File: src/rtl/lv_efuse_if.sv
// Efuse load sequencer bus: control FSM handshake,
// analog efuse macro read port and shadow register write port.
interface lv_efuse_if #(
  parameter int EFUSE_ADDR_W = 3,
  parameter int EFUSE_DATA_W = 8
);
  logic                    i_pwr_on;
  logic                    i_efuse_load_req;
  logic                    o_efuse_load_done;
  logic                    o_efuse_vld;
  logic                    o_efuse_crc_err;
  logic                    o_efuse_busy;
  logic                    o_efuse_csb;
  logic                    o_efuse_rden;
  logic [EFUSE_ADDR_W-1:0] o_efuse_addr;
  logic [EFUSE_DATA_W-1:0] i_efuse_rdata;
  logic                    o_efuse_wr_en;
  logic [EFUSE_ADDR_W-1:0] o_efuse_wr_addr;
  logic [EFUSE_DATA_W-1:0] o_efuse_wr_data;

  modport master (
    input  i_pwr_on,
    input  i_efuse_load_req,
    input  i_efuse_rdata,
    output o_efuse_load_done,
    output o_efuse_vld,
    output o_efuse_crc_err,
    output o_efuse_busy,
    output o_efuse_csb,
    output o_efuse_rden,
    output o_efuse_addr,
    output o_efuse_wr_en,
    output o_efuse_wr_addr,
    output o_efuse_wr_data
  );

  modport slave (
    output i_pwr_on,
    output i_efuse_load_req,
    output i_efuse_rdata,
    input  o_efuse_load_done,
    input  o_efuse_vld,
    input  o_efuse_crc_err,
    input  o_efuse_busy,
    input  o_efuse_csb,
    input  o_efuse_rden,
    input  o_efuse_addr,
    input  o_efuse_wr_en,
    input  o_efuse_wr_addr,
    input  o_efuse_wr_data
  );
endinterface

File: src/rtl/lv_efuse_load_ctrl.sv
// Efuse load sequencer: timed word reads into the shadow
// register file with trailing XOR checksum verification.
module lv_efuse_load_ctrl #(
  parameter int EFUSE_WORD_NUM = 8,
  parameter int EFUSE_ADDR_W   = 3,
  parameter int EFUSE_DATA_W   = 8,
  parameter int RD_SETUP_CYC   = 4,
  parameter int RD_PULSE_CYC   = 8,
  parameter int RD_HOLD_CYC    = 2,
  parameter int CYC_CNT_W      = 4
) (
  input logic        i_clk,
  input logic        i_rst_n,
  lv_efuse_if.master bus
);

  typedef enum logic [2:0] {
    IDLE, SETUP, PULSE, HOLD, CHECK, DONE
  } state_t;

  state_t state_q, state_d;

  logic [CYC_CNT_W-1:0]    cnt_q;
  logic [EFUSE_ADDR_W-1:0] idx_q;
  logic [EFUSE_DATA_W-1:0] acc_q;
  logic                    nz_q;
  logic                    req_d;

  logic start, abort, ph_end, last_word;

  logic                    done_q, done_d;
  logic                    vld_q, vld_d;
  logic                    crc_q, crc_d;
  logic                    busy_q, busy_d;
  logic                    csb_q, csb_d;
  logic                    rden_q, rden_d;
  logic [EFUSE_ADDR_W-1:0] addr_q, addr_d;
  logic                    wr_en_q, wr_en_d;
  logic [EFUSE_ADDR_W-1:0] wr_addr_q, wr_addr_d;
  logic [EFUSE_DATA_W-1:0] wr_data_q, wr_data_d;

  assign start = bus.i_efuse_load_req
               & ~req_d & bus.i_pwr_on;
  assign abort = (state_q != IDLE)
               & (~bus.i_pwr_on | ~bus.i_efuse_load_req);
  assign last_word =
    idx_q == EFUSE_ADDR_W'(EFUSE_WORD_NUM - 1);

  always_comb begin
    ph_end = 1'b1;
    unique case (state_q)
      SETUP: ph_end =
        cnt_q == CYC_CNT_W'(RD_SETUP_CYC - 1);
      PULSE: ph_end =
        cnt_q == CYC_CNT_W'(RD_PULSE_CYC - 1);
      HOLD: ph_end =
        cnt_q == CYC_CNT_W'(RD_HOLD_CYC - 1);
      default: ph_end = 1'b1;
    endcase
  end

  // State register, phase counter and checksum datapath
  always_ff @(posedge i_clk or negedge i_rst_n) begin
    if (!i_rst_n) begin
      state_q <= IDLE;
      cnt_q   <= '0;
      idx_q   <= '0;
      acc_q   <= '0;
      nz_q    <= 1'b0;
      req_d   <= 1'b0;
    end else begin
      state_q <= state_d;
      req_d   <= bus.i_efuse_load_req;
      if (state_d != state_q || state_q == IDLE)
        cnt_q <= '0;
      else
        cnt_q <= cnt_q + 1'b1;
      if (state_q == IDLE && start) begin
        idx_q <= '0;
        acc_q <= '0;
        nz_q  <= 1'b0;
      end
      if (state_q == PULSE && ph_end && !abort) begin
        acc_q <= acc_q ^ bus.i_efuse_rdata;
        if (!last_word)
          nz_q <= nz_q | (|bus.i_efuse_rdata);
      end
      if (state_q == HOLD && ph_end && !abort
          && !last_word)
        idx_q <= idx_q + 1'b1;
    end
  end

  always_comb begin
    state_d = state_q;
    if (abort) begin
      state_d = IDLE;
    end else begin
      unique case (state_q)
        IDLE:  if (start) state_d = SETUP;
        SETUP: if (ph_end) state_d = PULSE;
        PULSE: if (ph_end) state_d = HOLD;
        HOLD:  if (ph_end)
                 state_d = last_word ? CHECK : SETUP;
        CHECK: state_d = DONE;
        DONE:  state_d = IDLE;
        default: state_d = IDLE;
      endcase
    end
  end

  always_comb begin
    done_d    = 1'b0;
    wr_en_d   = 1'b0;
    vld_d     = vld_q;
    crc_d     = crc_q;
    csb_d     = csb_q;
    rden_d    = rden_q;
    addr_d    = addr_q;
    wr_addr_d = wr_addr_q;
    wr_data_d = wr_data_q;
    busy_d    = state_d != IDLE;
    if (abort) begin
      csb_d  = 1'b1;
      rden_d = 1'b0;
    end else begin
      unique case (state_q)
        IDLE: if (start) begin
          csb_d  = 1'b0;
          addr_d = '0;
          vld_d  = 1'b0;
          crc_d  = 1'b0;
        end
        SETUP: if (ph_end) rden_d = 1'b1;
        PULSE: if (ph_end) begin
          rden_d    = 1'b0;
          wr_en_d   = 1'b1;
          wr_addr_d = idx_q;
          wr_data_d = bus.i_efuse_rdata;
        end
        HOLD: if (ph_end) begin
          if (last_word) csb_d = 1'b1;
          else addr_d = addr_q + 1'b1;
        end
        // Blank array: zero XOR but no data bit set
        CHECK: begin
          done_d = 1'b1;
          vld_d  = (acc_q == '0) && nz_q;
          crc_d  = acc_q != '0;
        end
        default: ;
      endcase
    end
  end

  always_ff @(posedge i_clk or negedge i_rst_n) begin
    if (!i_rst_n) begin
      done_q    <= 1'b0;
      vld_q     <= 1'b0;
      crc_q     <= 1'b0;
      busy_q    <= 1'b0;
      csb_q     <= 1'b1;
      rden_q    <= 1'b0;
      addr_q    <= '0;
      wr_en_q   <= 1'b0;
      wr_addr_q <= '0;
      wr_data_q <= '0;
    end else begin
      done_q    <= done_d;
      vld_q     <= vld_d;
      crc_q     <= crc_d;
      busy_q    <= busy_d;
      csb_q     <= csb_d;
      rden_q    <= rden_d;
      addr_q    <= addr_d;
      wr_en_q   <= wr_en_d;
      wr_addr_q <= wr_addr_d;
      wr_data_q <= wr_data_d;
    end
  end

  assign bus.o_efuse_load_done = done_q;
  assign bus.o_efuse_vld       = vld_q;
  assign bus.o_efuse_crc_err   = crc_q;
  assign bus.o_efuse_busy      = busy_q;
  assign bus.o_efuse_csb       = csb_q;
  assign bus.o_efuse_rden      = rden_q;
  assign bus.o_efuse_addr      = addr_q;
  assign bus.o_efuse_wr_en     = wr_en_q;
  assign bus.o_efuse_wr_addr   = wr_addr_q;
  assign bus.o_efuse_wr_data   = wr_data_q;

endmodule

File: src/flat_wrapper.sv
// flat-port wrapper written by rule: the top's interface ports become plain ports
module lv_efuse_load_ctrl_flat 
#(
  parameter int EFUSE_WORD_NUM = 8,
  parameter int EFUSE_ADDR_W   = 3,
  parameter int EFUSE_DATA_W   = 8,
  parameter int RD_SETUP_CYC   = 4,
  parameter int RD_PULSE_CYC   = 8,
  parameter int RD_HOLD_CYC    = 2,
  parameter int CYC_CNT_W      = 4
)
  (i_clk, i_rst_n, bus_i_pwr_on, bus_i_efuse_load_req, bus_i_efuse_rdata, bus_o_efuse_load_done, bus_o_efuse_vld, bus_o_efuse_crc_err, bus_o_efuse_busy, bus_o_efuse_csb, bus_o_efuse_rden, bus_o_efuse_addr, bus_o_efuse_wr_en, bus_o_efuse_wr_addr, bus_o_efuse_wr_data);
  lv_efuse_if #(.EFUSE_ADDR_W(EFUSE_ADDR_W), .EFUSE_DATA_W(EFUSE_DATA_W)) bus_i ();
  input logic i_clk;
  input logic i_rst_n;
  input wire logic [$bits(bus_i.i_pwr_on)-1:0] bus_i_pwr_on;
  input wire logic [$bits(bus_i.i_efuse_load_req)-1:0] bus_i_efuse_load_req;
  input wire logic [$bits(bus_i.i_efuse_rdata)-1:0] bus_i_efuse_rdata;
  output wire logic [$bits(bus_i.o_efuse_load_done)-1:0] bus_o_efuse_load_done;
  output wire logic [$bits(bus_i.o_efuse_vld)-1:0] bus_o_efuse_vld;
  output wire logic [$bits(bus_i.o_efuse_crc_err)-1:0] bus_o_efuse_crc_err;
  output wire logic [$bits(bus_i.o_efuse_busy)-1:0] bus_o_efuse_busy;
  output wire logic [$bits(bus_i.o_efuse_csb)-1:0] bus_o_efuse_csb;
  output wire logic [$bits(bus_i.o_efuse_rden)-1:0] bus_o_efuse_rden;
  output wire logic [$bits(bus_i.o_efuse_addr)-1:0] bus_o_efuse_addr;
  output wire logic [$bits(bus_i.o_efuse_wr_en)-1:0] bus_o_efuse_wr_en;
  output wire logic [$bits(bus_i.o_efuse_wr_addr)-1:0] bus_o_efuse_wr_addr;
  output wire logic [$bits(bus_i.o_efuse_wr_data)-1:0] bus_o_efuse_wr_data;
  assign bus_i.i_pwr_on = bus_i_pwr_on;
  assign bus_i.i_efuse_load_req = bus_i_efuse_load_req;
  assign bus_i.i_efuse_rdata = bus_i_efuse_rdata;
  assign bus_o_efuse_load_done = bus_i.o_efuse_load_done;
  assign bus_o_efuse_vld = bus_i.o_efuse_vld;
  assign bus_o_efuse_crc_err = bus_i.o_efuse_crc_err;
  assign bus_o_efuse_busy = bus_i.o_efuse_busy;
  assign bus_o_efuse_csb = bus_i.o_efuse_csb;
  assign bus_o_efuse_rden = bus_i.o_efuse_rden;
  assign bus_o_efuse_addr = bus_i.o_efuse_addr;
  assign bus_o_efuse_wr_en = bus_i.o_efuse_wr_en;
  assign bus_o_efuse_wr_addr = bus_i.o_efuse_wr_addr;
  assign bus_o_efuse_wr_data = bus_i.o_efuse_wr_data;
  lv_efuse_load_ctrl #(.EFUSE_WORD_NUM(EFUSE_WORD_NUM), .EFUSE_ADDR_W(EFUSE_ADDR_W), .EFUSE_DATA_W(EFUSE_DATA_W), .RD_SETUP_CYC(RD_SETUP_CYC), .RD_PULSE_CYC(RD_PULSE_CYC), .RD_HOLD_CYC(RD_HOLD_CYC), .CYC_CNT_W(CYC_CNT_W)) u_core (.i_clk(i_clk), .i_rst_n(i_rst_n), .bus(bus_i));
endmodule
File: config.mk
export PLATFORM = ihp-sg13g2
export DESIGN_NAME = lv_efuse_load_ctrl_flat
export DESIGN_NICKNAME = d
export VERILOG_FILES = /design/src/rtl/lv_efuse_if.sv /design/src/rtl/lv_efuse_load_ctrl.sv /design/src/flat_wrapper.sv
export SDC_FILE = /design/constraint.sdc
export NUM_CORES = 1
export LEC_CHECK = 0
export BUFFER_PORTS_ARGS = -buffer_cell sg13g2_buf_4
export CAP_MARGIN = 20
export CORE_ASPECT_RATIO = 1.75
export CORE_MARGIN = 20
export CORE_UTILIZATION = 50
export DETAILED_ROUTE_END_ITERATION = 8
export PLACE_DENSITY = 0.71
export SYNTH_ARGS = -nofsm -noshare
export SYNTH_HDL_FRONTEND = slang
export SYNTH_SLANG_ARGS = --single-unit
File: constraint.sdc
create_clock -name i_clk -period 4.1 [get_ports i_clk]
set_input_delay 1.23 -clock i_clk [delete_from_list [all_inputs] [get_ports i_clk]]
set_output_delay 1.23 -clock i_clk [all_outputs]
set_load 0.03 [all_outputs]
# After elaboration in Yosys (flattened, before gate mapping)
# Cells that the tools add are included.
[op_classes] n_eq_ne=17 bitwise=10 muxes=36 add_sub_neg=3 reduce_logical=27
[op_table] op="two-way mux 3 bit" count=11
[op_table] op="two-way mux 8 bit" count=2
[op_table] op="two-way mux 1 bit" count=15
[op_table] op="inequality test 3 x 1 -> 1 bit (second input constant)" count=5
[op_table] op="case mux 3 bit (5 select lines)" count=1
[op_table] op="nonzero test 3 bit" count=4
[op_table] op="AND reduction 3 bit" count=3
[op_table] op="zero test 8 bit" count=1
[op_table] op="case mux 1 bit (2 select lines)" count=4
[op_table] op="nonzero test 2 bit" count=4
[op_table] op="nonzero test 8 bit" count=1
[op_table] op="OR reduction 8 bit" count=1
[op_table] op="XOR 8 bit" count=1
[op_table] op="logical AND 1 bit" count=7
[op_table] op="adder 3 x 1 -> 3 bit (second input constant)" count=2
[op_table] op="== test 3 x 2 -> 1 bit (second input constant)" count=2
[op_table] op="== test 3 bit (second input constant)" count=2
[op_table] op="case mux 3 bit (2 select lines)" count=1
[op_table] op="AND reduction 5 bit" count=1
[op_table] op="adder 4 x 1 -> 4 bit (second input constant)" count=1
[op_table] op="== test 4 x 1 -> 1 bit (second input constant)" count=1
[op_table] op="== test 4 x 2 -> 1 bit (second input constant)" count=1
[op_table] op="== test 4 x 3 -> 1 bit (second input constant)" count=1
[op_table] op="two-way mux 4 bit" count=1
[op_table] op="other kinds (12)" count=20
[totals] word_cells=109 output_inout_bits=21 regBits=41 inputBits=12

# Logic depth before layout (Yosys ltp)
[logic_depth] depth_word=9 depth_mapped=9 depth_no_buf=6

# Worst setup path after synthesis
# No wires, ideal clock.
[synth_timing] path_kind="in2reg" start="input port bus_i_pwr_on" end="register u_core.cnt_q[3]" t_required_ns=3.980 path_stages=7 arrival_time_ns=2.071 path_buffers=1 setup_time_ns=0.120 slack_ns=1.909 path_cell_list="and2_1 > buf_1 > and4_1 > a22oi_1 > mux2_1 > mux2_2 > nor2_2"
[synth_between] elab_chain_len=7 word_cells_on_any_way=10 classes_between="1 x eq/ne; 4 x mux; 4 x bitwise; 1 x reduce/logical"
[synth_rtl] element="from (decl)" line="flat_wrapper.sv:16" text="input wire logic [$bits(bus_i.i_pwr_on)-1:0] bus_i_pwr_on;"
[synth_rtl] element="bitwise AND 1 bit or NOT 1 bit (tied branches)" line="lv_efuse_load_ctrl.sv:43, lv_efuse_load_ctrl.sv:45"
[synth_rtl] element="two-way mux 3 bit or OR 1 bit (tied branches)" line="lv_efuse_load_ctrl.sv:100, lv_efuse_load_ctrl.sv:45"
[synth_rtl] element="case mux 3 bit (5 select lines) or bitwise AND 1 bit (tied branches)" line="lv_efuse_load_ctrl.sv:99, lv_efuse_load_ctrl.sv:45"
[synth_rtl] element="two-way mux 3 bit (*)" line="lv_efuse_load_ctrl.sv:96" text="if (abort) begin"
[synth_rtl] element="inequality test 3 bit (*)" line="lv_efuse_load_ctrl.sv:74" text="if (state_d != state_q || state_q == IDLE)"
[synth_rtl] element="logical OR 1 bit (*)" line="lv_efuse_load_ctrl.sv:74"
[synth_rtl] element="two-way mux 4 bit (*)" line="lv_efuse_load_ctrl.sv:74"
[synth_rtl] element="to (signal assigned)" line="lv_efuse_load_ctrl.sv:77" text="cnt_q <= cnt_q + 1'b1;"
[synth_rtl] element="to (decl)" line="lv_efuse_load_ctrl.sv:23" text="logic [CYC_CNT_W-1:0] cnt_q;"
# Mark *: on every way between the ends. The rest lies on a longest branch, timed or not.
# A chain may end at the register's enable or synchronous reset.

# Final worst setup path
[layout_timing] start="input port bus_i_pwr_on" end="register u_core.acc_q[6]"
[layout_between] elab_chain_len=6 word_cells_on_any_way=9 classes_between="1 x mux; 4 x bitwise; 4 x reduce/logical"
[layout_rtl] element="NOT 1 bit" line="lv_efuse_load_ctrl.sv:45" text="& (~bus.i_pwr_on | ~bus.i_efuse_load_req);"
[layout_rtl] element="OR 1 bit" line="lv_efuse_load_ctrl.sv:45"
[layout_rtl] element="bitwise AND 1 bit" line="lv_efuse_load_ctrl.sv:45"
[layout_rtl] element="zero test 1 bit" line="lv_efuse_load_ctrl.sv:83" text="if (state_q == PULSE && ph_end && !abort) begin"
[layout_rtl] element="logical AND 1 bit" line="lv_efuse_load_ctrl.sv:83"
[layout_rtl] element="two-way mux 8 bit or nonzero test 2 bit (tied branches)"
[layout_rtl] element="to (signal assigned)" line="lv_efuse_load_ctrl.sv:84" text="acc_q <= acc_q ^ bus.i_efuse_rdata;"
[layout_rtl] element="to (decl)" line="lv_efuse_load_ctrl.sv:25" text="logic [EFUSE_DATA_W-1:0] acc_q;"
# Parallel ways exist; a longest one is shown, timed or not.

==> results.md <==
- The run finished with clean final reports.
- The slew of the pin with the lowest slew margin is ~0.27 ns.
- The combinational share of power is 9.5%.
- The die covers about 16000 sq um.
- Data on the critical path arrives at its endpoint at 2.39 ns.
- STA classifies the critical path startpoint as an input port.
- The global-route usage over all layers is roughly 5.9%.
- The register share of total power is 69.3%.
- The switching share of power is 18.00%.
- The finished cells cover roughly 4200 sq um.
- The number of hold-slack violations in the final timing report is 0.
- The cell sitting at the root of the clock tree is a sg13g2_buf_4.
- For this run, the detailed router's first-pass iteration total came to 4.
- Relative to the synthesized area, the layout overhead comes to 17.67%.
- The final wirelength is approximately 6.3 mm.
- The antenna diode instance count is 0.
- The worst slew slack as a fraction of its limit is between 80% and 90%.
- The most used flip-flop cell after synthesis is sg13g2_dfrbpq_1.
- The first routing iteration left 63 violations.
- Together, buffers and inverters on the worst path number 2.
- The total number of placement rows is 28.
- The count of nets left with antenna violations once routing finished came out at 0.
- The cell family contributing the most delay on the critical path is simple AND/OR/NAND/NOR gates.
- The max-fanout violation count is 0.
- The largest fanout on the critical path is 8.
- The die width is just over 100 um.
- The distinct cell type count of the synthesized netlist is 30.
- In this run, synthesis produced a sequential element count of approximately 40.
- The worst hold path passes through 2 cells.
- TritonCTS created 9 clock buffers.
- The placed wire-length estimate after detailed placement is about 5 mm.
- The top-level port count is 33.
- The pin count of the biggest net entering global routing is 9.
- The core region is between 6000 and 7000 sq um.
- Setup repair after global routing left no endpoint under its margin.
- The setup total negative slack is 0 ns.
- The count of unresolved DRC violations after routing is 0.
- Measured along the y axis, the die boundary spans around 150 um.
- In this run the critical register-to-register path is captured at u_core.cnt_q[1]$_DFF_PN0_.
- The net count of the finished layout is around 270.
- In the synthesized netlist, the number of instances is ~210.
- The vias after detailed routing is roughly 1600.
- The post-place instance area is between 4000 and 5000 sq um.
- In this run the tool buffered the top-level ports with 32 buffer cells.
- The tightest min-delay check is of the flop to flop type.
- The power per cell area is between 150 and 200 nW/um^2.
- Cells with a size suffix above 1 make up between 15 and 20% of the layout.
- The average cell area after synthesis is between 15 and 20 sq um.
- The number of cells traversed by the worst register-to-register path is 6.
- The final max-slew violation count is 0.
- The start point of the worst hold path is u_core.bus.o_efuse_vld$_DFFE_PN0P_.
- The per-cell routed wire length is 24.34 um.
- In this run the register-to-register setup slack is between 2 and 3 ns.
- The hold-critical path endpoint is u_core.bus.o_efuse_vld$_DFFE_PN0P_.
- The worst slack on hold paths is 0.2947 ns.
- For this configuration, the core starts out at a cell density of 53.44%.
- The final setup violation count is 0.
- The number of nets in the synthesized netlist is roughly 220.
- In this run the top signal layer used is Metal5.
- The time the worst path needs with I/O delays and setup is 2.288 ns.
- The clock arrives with 0.004460 ns of skew.
- The area of the mapped netlist is about 3600 sq um.
- The maximum cell stage delay along the critical path is 0.30 ns.
- The insertion delay of the later-clocked pin in the worst-skew pair is 0.22 ns.
- The number of resized instances in the post-cts repair step is 0.
- At the worst endpoint, the required time is approximately 4.2 ns.
- After clock tree synthesis, the clock-pin slew on the worst setup and hold paths is 0.05 ns.
- The highest ir drop seen on vdd is between 1500 and 2000 uV.
- By instance count, the cell type seen most on the critical path is sg13g2_nand2_1.
- In this run, post-CTS hold repair placed 0 buffers.
- After clock tree synthesis, the setup repair step added 0 buffers.
- The total net switching power is 149.8 uW.
- The flow inserted 0 tap cells.
- Detailed routing placed a total of ~240 um of wire on Metal4.
- Summed over all cells, the static leakage comes to between 0.15 and 0.2 uW.
- Using the TritonRoute via totals, the vias-per-cell ratio works out to about 6.3.
- The wire length of the first global-routing pass is about 10 mm.
- The clock network burns between 20% and 30% of the power.
- The tool flagged a number of max-cap violations equal to 0.
- The share of the cycle needed by the critical path after routing is 55.81%.
- The via count of the first global-routing pass is ~1600.
- The number of antenna violations at the first check in global routing is 0.
- At the end of routability-driven placement, the weighted congestion stood at 0.5043.
- The Metal2 wire length is between 3 and 4 mm.
- The sum of Metal3 wire segment lengths after detailed routing is roughly 2.3 mm.
- The longest clock path from root to sink contains 2 buffers.
- The critical path is of the input port to flop type.
- The CTS tree is done.
- The Yosys warning count is 1.
- The cell with the largest stage delay on the worst path is sg13g2_and4_1.
- The number of sinks on the clock net is 41.
- In this run the number of H-tree levels came out at 3.
- The portion of the post-synthesis area used by sequential elements is 56.05%.
- The internal portion of the total power is approximately 680 uW.
- The worst flop-to-flop path startpoint is u_core.state_q[2]$_DFF_PN0_.
- The total overflow left after global routing is 0.
- Timing would allow up to around 0.44 GHz.
- The worst setup path is captured at a flop.
- Traced cell by cell, the critical path runs through buf_4, nand2_1, nor2_1, and4_1, buf_1, nand2_1, nand3_1, o21ai_1.
-- worst max-delay path by stage --
stage	start	endpoint	cells after the start
after global placement	bus_i_pwr_on	u_core.acc_q[6]$_DFFE_PN0P_	8
after detailed placement	bus_i_pwr_on	u_core.acc_q[0]$_DFFE_PN0P_	8
final	bus_i_pwr_on	u_core.acc_q[6]$_DFFE_PN0P_	8
after global routing	bus_i_pwr_on	u_core.acc_q[6]$_DFFE_PN0P_	8
after CTS	bus_i_pwr_on	u_core.acc_q[0]$_DFFE_PN0P_	8
after floorplan	bus_i_pwr_on	u_core.cnt_q[3]$_DFF_PN0_	7
-- sequential cells by signal, indices dropped and copies added, names as in the netlist --
register and cells:
u_core.acc_q 8, u_core.bus.o_efuse_addr 3, u_core.bus.o_efuse_busy 1, u_core.bus.o_efuse_crc_err 1, u_core.bus.o_efuse_csb 1, u_core.bus.o_efuse_load_done 1
u_core.bus.o_efuse_rden 1, u_core.bus.o_efuse_vld 1, u_core.bus.o_efuse_wr_addr 3, u_core.bus.o_efuse_wr_data 8, u_core.bus.o_efuse_wr_en 1, u_core.cnt_q 4
u_core.idx_q 3, u_core.nz_q 1, u_core.req_d 1, u_core.state_q 3
-- routing by layer --
layer / up-vias / global-route usage, %
Metal1: 836 / -
Metal2: 755 / 16.80
Metal3: 41 / 7.729
Metal4: 2 / 0.3626
Metal5: - / 0
-- stage by stage --
stage | setup WS, ns | power (uW) | std cells | util [%]
2_1_floorplan | 1.909 | 621.1 | 207 | -
5_1_grt | 1.715 | 862.4 | 259 | 62.88
3_5_place_dp | 1.599 | 663.6 | 243 | 60.36
3_3_place_gp | 1.646 | 659.2 | 243 | 60.36
4_1_cts | 1.840 | 837.5 | 259 | 62.88
6_report | 1.812 | 832.2 | 259 | 62.88
-- tightest hold or removal path, cell delays in order (launching register included) --
cell	delay, ns
sg13g2_dfrbpq_1	0.18
sg13g2_nand3_1	0.04
sg13g2_nand2_1	0.04
-- power by group through the flow --
stage | combinational (uW) | sequential [uW] | clock (uW)
2_1_floorplan | 30.0 | 591 | 0
3_3_place_gp | 77.6 | 582 | 0
3_5_place_dp | 80.6 | 583 | 0
4_1_cts | 81.0 | 576 | 180
5_1_grt | 87.6 | 578 | 197
6_report | 79.0 | 576 | 177
-- final cells by class --
cell class | instances | area (sq um)
Fill cell | 353 | 2489
Sequential cell | 41 | 2009
Multi-Input combinational cell | 138 | 1375
Timing Repair Buffer | 46 | 566.1
Clock buffer | 9 | 130.6
Inverter | 18 | 97.98
Clock inverter | 7 | 38.10
-- placed cells by master (no fill, tap or decap) --
cell type and count:
sg13g2_dfrbpq_1 41, sg13g2_xnor2_1 5, sg13g2_and2_1 6, sg13g2_a21o_1 4
sg13g2_nand2_1 19, sg13g2_a22oi_1 2, sg13g2_inv_1 25, sg13g2_nor2_2 4
sg13g2_nand2b_1 5, sg13g2_nor2b_1 3, sg13g2_nand3_1 22, sg13g2_nand4_1 2
sg13g2_or4_1 1, sg13g2_mux2_1 5, sg13g2_xor2_1 3, sg13g2_o21ai_1 22
sg13g2_buf_1 14, sg13g2_or2_1 1, sg13g2_mux2_2 1, sg13g2_a21oi_1 9
sg13g2_nor2_1 8, sg13g2_or3_1 2, sg13g2_nand2b_2 1, sg13g2_nor3_1 6
sg13g2_nor4_1 2, sg13g2_nand3b_1 3, sg13g2_buf_4 41, sg13g2_and4_1 2
-- cells by family (layout without fill, tap and decap cells) --
kind of cell              after synthesis  count (layout)  synth area share [%]
AOI/OAI and AO/OA                      37              37                 9.872
xor gates and xnor gates                8               8                 3.241
and+or+nand+nor                        87              87                 22.18
muxes                                   6               6                 3.089
DFF                                    41              41                 56.05
buffers and inverters                  28              80                 5.570
-- Yosys cell counts (4+ instances only) --
library cell,number,area share (%)
sg13g2_a21o_1,4,1.4
sg13g2_a21oi_1,9,2.3
sg13g2_and2_1,6,1.5
sg13g2_buf_1,5,1.0
sg13g2_dfrbpq_1,41,56
sg13g2_inv_1,18,2.7
sg13g2_mux2_1,5,2.5
sg13g2_nand2_1,19,3.8
sg13g2_nand2b_1,5,1.3
sg13g2_nand3_1,22,5.6
sg13g2_nor2_1,8,1.6
sg13g2_nor2_2,4,1.2
sg13g2_nor3_1,6,1.5
sg13g2_o21ai_1,22,5.6
sg13g2_xnor2_1,5,2.0
No activity file was read; power rests on OpenSTA's default activity.
